File: src/rtl/tick_pwm_timer_if.sv
`default_nettype none
// ============================================================================
//  Module      : tick_pwm_timer_if
//  Description : Control/status bundle of the tick-driven PWM timer.
//                The master side drives ticks and configuration; the
//                slave side (the timer) returns the waveform and status.
//  Revision    : 1.0 - initial release
// ============================================================================
interface tick_pwm_timer_if #(
    parameter int CNT_W = 8
);
    logic             tick_in;
    logic             tick_mode;
    logic             run;
    logic [CNT_W-1:0] period;
    logic [CNT_W-1:0] duty;
    logic             cfg_load;
    logic             pwm_out;
    logic             wrap_pulse;
    logic [CNT_W-1:0] cnt;
    logic             cfg_pend;

    modport master (
        output tick_in, tick_mode, run, period, duty, cfg_load,
        input  pwm_out, wrap_pulse, cnt, cfg_pend
    );

    modport slave (
        input  tick_in, tick_mode, run, period, duty, cfg_load,
        output pwm_out, wrap_pulse, cnt, cfg_pend
    );
endinterface
`default_nettype wire

File: src/rtl/tick_pwm_timer.sv
`default_nettype none
// ============================================================================
//  Module      : tick_pwm_timer
//  Description : Period/duty PWM timer advanced by the divider tick enable.
//                Period and duty are double-buffered and only change on a
//                period boundary (or when the timer is idle/stopped).
//  Revision    : 1.0 - initial release
// ============================================================================
module tick_pwm_timer #(
    parameter int CNT_W = 8
) (
    input  wire logic         clk,
    input  wire logic         rstn,
    tick_pwm_timer_if.slave   bus
);

    typedef enum logic [0:0] {
        ST_IDLE = 1'b0,
        ST_RUN  = 1'b1
    } state_t;

    localparam logic [CNT_W-1:0] c_one = {{(CNT_W-1){1'b0}}, 1'b1};

    state_t           r_state;
    logic [CNT_W-1:0] r_cnt;
    logic             r_pwm;
    logic             r_wrap;
    logic             r_cfg_pend;
    logic             r_tick_q;
    logic [CNT_W-1:0] r_period_sh;
    logic [CNT_W-1:0] r_duty_sh;
    logic [CNT_W-1:0] r_period_pend;
    logic [CNT_W-1:0] r_duty_pend;

    state_t           w_state_nx;
    logic [CNT_W-1:0] w_cnt_nx;
    logic             w_pwm_nx;
    logic             w_wrap_nx;
    logic             w_cfg_pend_nx;
    logic [CNT_W-1:0] w_period_sh_nx;
    logic [CNT_W-1:0] w_duty_sh_nx;
    logic [CNT_W-1:0] w_period_pend_nx;
    logic [CNT_W-1:0] w_duty_pend_nx;
    logic             w_tick;
    logic             w_at_end;

    // Tick qualifier: rising edge of tick_in, or every high cycle in level mode.
    always_comb begin
        w_tick   = bus.tick_mode ? bus.tick_in : (bus.tick_in & ~r_tick_q);
        w_at_end = (r_cnt == r_period_sh);
    end

    // Next-state, counter and double-buffer update logic.
    always_comb begin
        w_state_nx       = r_state;
        w_cnt_nx         = r_cnt;
        w_wrap_nx        = 1'b0;
        w_cfg_pend_nx    = r_cfg_pend;
        w_period_sh_nx   = r_period_sh;
        w_duty_sh_nx     = r_duty_sh;
        w_period_pend_nx = r_period_pend;
        w_duty_pend_nx   = r_duty_pend;

        case (r_state)
            ST_IDLE: begin
                // Nothing is running, so configuration lands directly.
                w_cnt_nx      = '0;
                w_cfg_pend_nx = 1'b0;
                if (bus.cfg_load) begin
                    w_period_sh_nx = bus.period;
                    w_duty_sh_nx   = bus.duty;
                end
                if (bus.run) begin
                    w_state_nx = ST_RUN;
                end
            end
            ST_RUN: begin
                if (!bus.run) begin
                    // Stopping is a boundary: flush any waiting config,
                    // but a fresh load in this cycle is the newest value.
                    w_state_nx    = ST_IDLE;
                    w_cnt_nx      = '0;
                    w_cfg_pend_nx = 1'b0;
                    if (r_cfg_pend) begin
                        w_period_sh_nx = r_period_pend;
                        w_duty_sh_nx   = r_duty_pend;
                    end
                    if (bus.cfg_load) begin
                        w_period_sh_nx = bus.period;
                        w_duty_sh_nx   = bus.duty;
                    end
                end else if (w_tick && w_at_end) begin
                    // Period boundary: a coincident load bypasses the pending stage.
                    w_cnt_nx      = '0;
                    w_wrap_nx     = 1'b1;
                    w_cfg_pend_nx = 1'b0;
                    if (bus.cfg_load) begin
                        w_period_sh_nx = bus.period;
                        w_duty_sh_nx   = bus.duty;
                    end else if (r_cfg_pend) begin
                        w_period_sh_nx = r_period_pend;
                        w_duty_sh_nx   = r_duty_pend;
                    end
                end else begin
                    if (w_tick) begin
                        w_cnt_nx = r_cnt + c_one;
                    end
                    if (bus.cfg_load) begin
                        w_period_pend_nx = bus.period;
                        w_duty_pend_nx   = bus.duty;
                        w_cfg_pend_nx    = 1'b1;
                    end
                end
            end
            default: begin
                w_state_nx = ST_IDLE;
                w_cnt_nx   = '0;
            end
        endcase

        // PWM is computed from next-cycle values so it stays aligned with cnt.
        w_pwm_nx = (w_state_nx == ST_RUN) && (w_cnt_nx < w_duty_sh_nx);
    end

    // State and datapath registers with synchronous active-low reset.
    always_ff @(posedge clk) begin
        if (!rstn) begin
            r_state       <= ST_IDLE;
            r_cnt         <= '0;
            r_pwm         <= 1'b0;
            r_wrap        <= 1'b0;
            r_cfg_pend    <= 1'b0;
            r_tick_q      <= 1'b0;
            r_period_sh   <= '1;
            r_duty_sh     <= '0;
            r_period_pend <= '0;
            r_duty_pend   <= '0;
        end else begin
            r_state       <= w_state_nx;
            r_cnt         <= w_cnt_nx;
            r_pwm         <= w_pwm_nx;
            r_wrap        <= w_wrap_nx;
            r_cfg_pend    <= w_cfg_pend_nx;
            r_tick_q      <= bus.tick_in;
            r_period_sh   <= w_period_sh_nx;
            r_duty_sh     <= w_duty_sh_nx;
            r_period_pend <= w_period_pend_nx;
            r_duty_pend   <= w_duty_pend_nx;
        end
    end

    // Output drive.
    always_comb begin
        bus.cnt        = r_cnt;
        bus.pwm_out    = r_pwm;
        bus.wrap_pulse = r_wrap;
        bus.cfg_pend   = r_cfg_pend;
    end

endmodule
`default_nettype wire
File: src/flat_wrapper.sv
// flat-port wrapper written by rule: the top's interface ports become plain ports
module tick_pwm_timer_flat 
#(
    parameter int CNT_W = 8
)
  (clk, rstn, bus_tick_in, bus_tick_mode, bus_run, bus_period, bus_duty, bus_cfg_load, bus_pwm_out, bus_wrap_pulse, bus_cnt, bus_cfg_pend);
  tick_pwm_timer_if #(.CNT_W(CNT_W)) bus_i ();
  input  wire logic clk;
  input  wire logic rstn;
  input wire logic [$bits(bus_i.tick_in)-1:0] bus_tick_in;
  input wire logic [$bits(bus_i.tick_mode)-1:0] bus_tick_mode;
  input wire logic [$bits(bus_i.run)-1:0] bus_run;
  input wire logic [$bits(bus_i.period)-1:0] bus_period;
  input wire logic [$bits(bus_i.duty)-1:0] bus_duty;
  input wire logic [$bits(bus_i.cfg_load)-1:0] bus_cfg_load;
  output wire logic [$bits(bus_i.pwm_out)-1:0] bus_pwm_out;
  output wire logic [$bits(bus_i.wrap_pulse)-1:0] bus_wrap_pulse;
  output wire logic [$bits(bus_i.cnt)-1:0] bus_cnt;
  output wire logic [$bits(bus_i.cfg_pend)-1:0] bus_cfg_pend;
  assign bus_i.tick_in = bus_tick_in;
  assign bus_i.tick_mode = bus_tick_mode;
  assign bus_i.run = bus_run;
  assign bus_i.period = bus_period;
  assign bus_i.duty = bus_duty;
  assign bus_i.cfg_load = bus_cfg_load;
  assign bus_pwm_out = bus_i.pwm_out;
  assign bus_wrap_pulse = bus_i.wrap_pulse;
  assign bus_cnt = bus_i.cnt;
  assign bus_cfg_pend = bus_i.cfg_pend;
  tick_pwm_timer #(.CNT_W(CNT_W)) u_core (.clk(clk), .rstn(rstn), .bus(bus_i));
endmodule
File: config.mk
export PLATFORM = asap7
export DESIGN_NAME = tick_pwm_timer_flat
export DESIGN_NICKNAME = d
export VERILOG_FILES = /design/src/rtl/tick_pwm_timer_if.sv /design/src/rtl/tick_pwm_timer.sv /design/src/flat_wrapper.sv
export SDC_FILE = /design/constraint.sdc
export NUM_CORES = 1
export LEC_CHECK = 0
export ABC_CLOCK_PERIOD_IN_PS = 363
export BUFFER_PORTS_ARGS = -buffer_cell BUFx4_ASAP7_75t_R
export CAP_MARGIN = 15
export CELL_PAD_IN_SITES_DETAIL_PLACEMENT = 1
export CELL_PAD_IN_SITES_GLOBAL_PLACEMENT = 1
export CORE_MARGIN = 1
export CORE_UTILIZATION = 40
export CORNER = TC
export CTS_BUF_LIST = BUFx8_ASAP7_75t_R
export CTS_CLUSTER_DIAMETER = 8
export DETAILED_ROUTE_END_ITERATION = 10
export PLACE_DENSITY_LB_ADDON = 0.2
export REMOVE_ABC_BUFFERS = 1
export SLEW_MARGIN = 10
export SYNTH_ARGS = -nofsm -noshare
export SYNTH_HDL_FRONTEND = slang
export SYNTH_SLANG_ARGS = --single-unit
File: constraint.sdc
# times in ps, capacitances in fF
create_clock -name clk -period 363 [get_ports clk]
set_input_delay 54.45 -clock clk [delete_from_list [all_inputs] [get_ports clk]]
set_output_delay 54.45 -clock clk [all_outputs]
set_load 0.5 [all_outputs]
==> impl_metrics.py, run 1 <==
metrics = {
    "setup_path": {
        "crit_required_ps": 408,
        "endpoint_kind": "flip-flop",
        "path_max_fanout": 4,
        "worstSetupPathType": "flip-flop to flip-flop",
        "r2r_cells": 10,
        "crit_arrival_ps": 423,
        "cp-start-kind": "flip-flop",
    },
    "clock_tree": {
        "tritoncts": "built",
        "cts_buffers": 5,
        "cts_hold_buf": 0,
        "clockRootBuffer": "BUFx8",
        "clock_latency_ps": 50,
        "htree_levels": 2,
        "worst_setup_hold_path_clk_slew_ps": 18,
        "clock-sinks": 45,
        "cts.path.max_buffers": 2,
    },
    "global_route": {
        "grt_pass1_wl_um": 1670,
        "grt_usage_pct": 8.03,
        "grt_pass1_vias": 3497,
        "grt_max_degree": 40,
        "grt_overflow": 0,
    },
    "die": {
        "row_count": 39,
        "initial_core_util_pct": 40.7,
        "die-area_um2": 161,
        "ios": 33,
        "core_area_um2": 112,
        "die_width_um": 12.7,
        "die_h_um": 12.7,
    },
    "timing": {
        "fin_ws_ps": -14.4,
        "setup_viol": 1,
        "slew_viol_final": 0,
        "rsz0062_at_grt": "true",
        "worst_pin_slew_ps": 137,
        "fin_crit_ps": 377,
        "max_slew_margin_pct": 57.2,
        "clock_skew_ps": 3.27,
        "fmax_mhz": 2650,
        "min_period_over_period_pct": 104,
        "finalSetupTns_ps": -14.4,
        "finalHoldViolCount": 0,
    },
    "power_and_ir_drop": {
        "p_seq_share_pct": 45.1,
        "power_switching_uw": 94.1,
        "p_clk_share_pct": 32.8,
        "peakVddDrop_uv": 2370,
        "internal-power_uw": 261,
        "p_leak_nw": 50.2,
        "swShare_pct": 26.5,
        "powerDensity_mw_per_mm2": 6680,
        "finalPower_uw": 356,
        "combPwrFrac_pct": 22.1,
    },
    "yosys": {
        "syn_area_um2": 45.6,
        "ys.flop_type": "DFFHQNx1",
        "ys_seq_elements": 45,
        "synth_seq_area_share_pct": 28.8,
        "avgSynthCellArea_um2": 0.121,
        "synthDistinctLibCells": 45,
        "netlist_instances": 376,
        "yosysWarnings": 1,
        "synth-async-reset-ratio_pct": 0,
    },
    "drt": {
        "num_vias": 3476,
        "wl_um": 1030,
        "dr.pass1.iters": 4,
        "drtAntennaViolNets": 0,
        "drc": 0,
        "via_per_inst": 6.92,
        "drtIter0Drc": 68,
        "routedWlPerCell_um": 2.05,
    },
    "layout": {
        "drive_above_1_share_pct": 43.9,
        "num-nets-final": 445,
        "synthToLayoutAreaGrowth_pct": 16.8,
        "nFillCells": 788,
        "finalNonFillerCells": 502,
        "final_core_util_pct": 47.5,
        "n_antenna_cell": 0,
        "multi_input_comb_area_um2": 28.3,
        "seqCellArea_um2": 13.1,
    },
    "placement": {
        "dp_cells": 492,
        "pre_cts_ws_ps": -18.4,
        "gp_congestion": 0.580,
        "port_buffers": 32,
        "dp_hpwl_um": 791,
    },
    "outcome": {
        "violations": "negative setup slack",
        "status": "finished with violations",
    },
    "min_path": {
        "worstHoldPathCells": 2,
        "min_path_type": "input pin to flip-flop",
    },
    "flow_run": {
        "cap_violations": 0,
    },
}
-- kinds of logic (layout without fill, tap and decap cells) --
family                     Yosys count  in the layout  synth area share (%)
adders and majority gates            1              1                 0.288
buffers and inverters               68            116                  9.38
DFF                                 45             45                  28.8
xor gates and xnor gates            16             16                  5.73
AOI/OAI and AO/OA                   91             91                  24.1
and+or+nand+nor                    155            155                  31.7
-- per-layer routing --
layer | global-route usage, % | up-vias | routed length, um
M3 | 17.1 | 108 | 520
M4 | 1.91 | 34 | 46
M1 | - | 1403 | -
M2 | 17.5 | 1931 | 433
M6 | 0 | 0 | 0
M7 | 0 | - | 0
M5 | 2.48 | 0 | 31
-- per-stage QoR --
stage | area, um2 | hold WS (ps)
2_1_floorplan | 43.2 | 56.3
3_3_place_gp | 51.7 | 67.7
3_5_place_dp | 51.7 | 68.1
4_1_cts | 53.1 | 32.8
5_1_grt | 53.2 | 31.7
6_report | 53.2 | 33.7
-- state kept, by name, indices dropped and copies added, names as in the netlist --
signal / count
u_core.bus.cfg_pend: 1
u_core.bus.cnt: 8
u_core.bus.pwm_out: 1
u_core.bus.wrap_pulse: 1
u_core.r_duty_pend: 8
u_core.r_duty_sh: 8
u_core.r_period_pend: 8
u_core.r_period_sh: 8
u_core.r_state: 1
u_core.r_tick_q: 1
-- synthesized netlist by cell type (4+ instances only) --
library cell / n / area, um2
NOR2x1: 13 / 1.14
INVx1: 39 / 1.71
AOI21x1: 5 / 0.583
OAI21x1: 6 / 0.700
OR3x1: 20 / 1.75
AO221x1: 5 / 0.729
AO21x1: 11 / 0.962
AND4x1: 11 / 1.12
OR2x2: 10 / 0.875
AND3x1: 19 / 1.66
OR4x1: 4 / 0.408
BUFx6f: 5 / 0.729
DFFHQNx1: 45 / 13.1
AND2x2: 17 / 1.49
OA21x2: 14 / 1.43
BUFx2: 17 / 1.24
XNOR2x2: 10 / 1.60
NAND2x1: 44 / 3.85
OA211x2: 36 / 4.20
OR5x1: 4 / 0.467
-- cell type report --
class,instances,area share [%]
repair buffers,66,11.9
well taps,78,4.28
flip-flops and latches,45,24.7
clock buffers,7,2.30
clock inverters,1,0.110
inverters,42,3.59
multi-input cells,263,53.1
-- layout by cell type, fill, tap and decap left out, drive strengths merged, types with 2 or more instances in the layout --
master	instances
AND4	12
OAI21	6
OA211	36
BUF	73
OR4	7
OA31	2
AOI21	5
AO21	12
OR5	4
INV	43
AO31	2
OA21	14
OR3	21
NOR2	13
NAND2	44
AOI211	3
NOR3	3
AO221	6
OR2	10
XNOR2	10
AND2	18
AND3	21
AO32	2
DFFHQN	45
XOR2	6
-- worst max-delay path, stage by stage (launching register included) --
cell,delay (ps)
DFFHQNx1,61
XOR2x1,34
OR3x1,43
BUFx3,25
OR4x1,37
AND4x2,27
OR5x1,48
OA21x2,20
AO31x2,19
AO221x1,27
OA211x2,31
-- path summary, 6_finish.rpt --
| check | slack (ps) | from | endpoint |
|---|---|---|---|
| worst max-delay path | -14 | u_core.r_period_sh[7] | u_core.bus.pwm_out |
| worst min-delay path | 34 | bus_tick_in | u_core.r_tick_q |
| worst max register to register | -14 | u_core.r_period_sh[7] | u_core.bus.pwm_out |
| worst min register to register | 68 | u_core.r_duty_sh[0] | u_core.r_duty_sh[0] |
-- repair_timing --
item                                    4_1_cts  5_1_grt
pin swaps                                     9        4
endpoints found under the setup margin        1        2
setup buffers                                 1        1
endpoints found under the hold margin         0        0
resized for setup                             2        1
-- power by group through the flow --
stage	Sequential (mW)	Clock [mW]	Combinational, mW
global route	0.161	0.123	0.0823
detailed placement	0.166	0	0.0778
CTS	0.161	0.118	0.0786
finish	0.160	0.117	0.0784
global placement	0.166	0	0.0773
floorplan	0.166	0	0.0532
(Power assumes the default switching activity.)
==> run 2, diff against run 1 <==
Settings changed: CELL_PAD_IN_SITES_DETAIL_PLACEMENT 1 to not set, CELL_PAD_IN_SITES_GLOBAL_PLACEMENT 1 to not set, CTS_BUF_LIST BUFx8_ASAP7_75t_R to not set.
==> impl_metrics.py, run 2 (same netlist as run 1, synthesis figures left out) <==
metrics = {
    "outcome": {
        "status": "finished with violations",
        "violations": "negative setup slack",
    },
    "power_and_ir_drop": {
        "peakVddDrop_uv": 2180,
        "p_seq_share_pct": 49.5,
        "power_switching_uw": 93.1,
        "powerDensity_mw_per_mm2": 6130,
        "internal-power_uw": 228,
        "p_clk_share_pct": 26.1,
        "combPwrFrac_pct": 24.3,
        "p_leak_nw": 49.0,
        "swShare_pct": 29.0,
    },
    "layout": {
        "seqCellArea_um2": 13.1,
        "layout_commonest_cell": "DFFHQNx1",
        "finalNonFillerCells": 499,
        "nFillCells": 611,
        "multi_input_comb_area_um2": 28.2,
        "synthToLayoutAreaGrowth_pct": 15.1,
        "num-nets-final": 442,
        "mostFrequentLayoutCells": "45 x DFFHQNx1, 44 x NAND2x1, 39 x INVx1, 37 x BUFx4, 36 x OA211x2",
        "final_core_util_pct": 46.8,
        "n_antenna_cell": 0,
        "final_area_um2": 52.5,
        "drive_above_1_share_pct": 43.0,
    },
    "setup_path": {
        "endpoint_kind": "flip-flop",
        "r2r_slack_ps": -15,
        "r2r_cells": 9,
        "worstSetupPathType": "flip-flop to flip-flop",
        "crit_chain": "XOR2x1 > OR4x1 > OA21x2 > OR4x2 > AO33x2 > AO221x1 > OA21x2 > OA31x2 > OA211x2",
        "reg2reg_to": "u_core.bus.pwm_out",
        "path_max_fanout": 5,
        "crit_required_ps": 419,
        "r2r_start": "u_core.bus.cnt[0]",
        "critical_path.most_common_cell": "OA21x2",
        "slowest_stage": "DFFHQNx1",
        "crit_path_max_incr_delay_ps": 70,
        "cp-start-kind": "flip-flop",
        "crit_arrival_ps": 434,
    },
    "global_route": {
        "grt_pass1_vias": 3313,
        "grt_overflow": 0,
        "grt_max_degree": 40,
        "grt_pass1_wl_um": 1560,
        "grt_usage_pct": 7.43,
    },
    "drt": {
        "via_per_inst": 6.92,
        "routedWlPerCell_um": 1.94,
        "drc": 0,
        "drtIter0Drc": 74,
        "num_vias": 3452,
        "drtAntennaViolNets": 0,
        "wl_um": 969,
        "dr.pass1.iters": 4,
    },
    "timing": {
        "clock_skew_ps": 3.30,
        "finalHoldViolCount": 0,
        "min_period_over_period_pct": 104,
        "fin_ws_ps": -15.2,
        "fin_crit_ps": 378,
        "max_slew_margin_pct": 59.0,
        "holdWs_ps": 21.9,
        "slew_viol_final": 0,
        "setup_viol": 1,
        "rsz0062_at_grt": "true",
        "worst_pin_slew_ps": 131,
        "fmax_mhz": 2640,
    },
    "die": {
        "initial_core_util_pct": 40.7,
        "row_count": 39,
        "ios": 33,
        "die-area_um2": 161,
        "die_h_um": 12.7,
        "core_area_um2": 112,
        "die_width_um": 12.7,
    },
    "placement": {
        "dp_hpwl_um": 744,
        "port_buffers": 32,
        "dp_cells": 490,
        "pre_cts_ws_ps": -17.3,
        "gp_congestion": 0.600,
        "placed_area_um2": 51.5,
    },
    "clock_tree": {
        "clockRootBuffer": "BUFx4",
        "tritoncts": "built",
        "clock_latency_ps": 58,
        "clock-sinks": 45,
        "cts_buffers": 5,
        "worst_setup_hold_path_clk_slew_ps": 27,
        "htree_levels": 2,
        "cts.path.max_buffers": 2,
        "cts_hold_buf": 0,
    },
    "min_path": {
        "worstHoldPathCells": 2,
        "min_path_type": "input pin to flip-flop",
        "min-delay-start": "bus_tick_in",
        "worstHoldEndpoint": "u_core.r_tick_q",
    },
    "flow_run": {
        "cap_violations": 0,
    },
}
[run 2: layout make-up]
| cell class | count | area share [%] |
|---|---|---|
| well taps | 78 | 4.34 |
| repair buffers | 63 | 11.7 |
| inverters | 42 | 3.64 |
| clock buffers | 7 | 1.33 |
| clock inverters | 1 | 0.139 |
| flip-flops and latches | 45 | 25.0 |
| multi-input cells | 263 | 53.8 |
[run 2: power by group through the flow]
stage	Clock, mW	Sequential, mW	Combinational (mW)
floorplan	0	0.166	0.0532
global placement	0	0.165	0.0774
detailed placement	0	0.165	0.0777
CTS	0.0859	0.159	0.0779
global route	0.0905	0.160	0.0816
finish	0.0840	0.159	0.0781
[run 2: how the worst max path moves through the flow]
| stage | to | depth (start not counted) | startpoint | slack, ps |
|---|---|---|---|---|
| final | u_core.bus.pwm_out | 9 | u_core.bus.cnt[0] | -15 |
| after global routing | u_core.bus.pwm_out | 9 | u_core.bus.cnt[0] | -23 |
| after CTS | u_core.bus.pwm_out | 9 | u_core.bus.cnt[0] | -14 |
| after detailed placement | u_core.bus.pwm_out | 10 | bus_tick_in | -17 |
| after global placement | u_core.bus.pwm_out | 9 | u_core.bus.cnt[7] | -18 |
| after floorplan | u_core.bus.pwm_out | 8 | u_core.r_state | -25 |
[run 2: through the flow]
stage          TNS [ps]  power [mW]
4_1_cts           -14.1       0.323
3_3_place_gp      -17.6       0.243
3_5_place_dp      -17.3       0.243
2_1_floorplan      -256       0.219
5_1_grt           -22.6       0.332
6_report          -15.2       0.321
[run 2: critical path: cells and delay by family (launching register included)]
| kind | cells | cell delay [ps] |
|---|---|---|
| AO/OA/AOI/OAI | 6 | 172 |
| XOR/XNOR | 1 | 33 |
| AND/OR/NAND/NOR | 2 | 100 |
| flip-flops | 1 | 70 |
[run 2: metal layers]
metal,GRT usage [%],vias to the layer above,routed length (um)
M2,16.8,1863,394
M1,-,1398,-
M5,2.03,0,27
M4,1.89,34,64
M6,0,0,0
M7,0,-,0
M3,15.3,157,482
[run 2: timing repair]
item                                    CTS  global route
pin swaps                                11             6
resized for setup                         0             1
endpoints found under the setup margin    1             1
setup buffers                             1             0
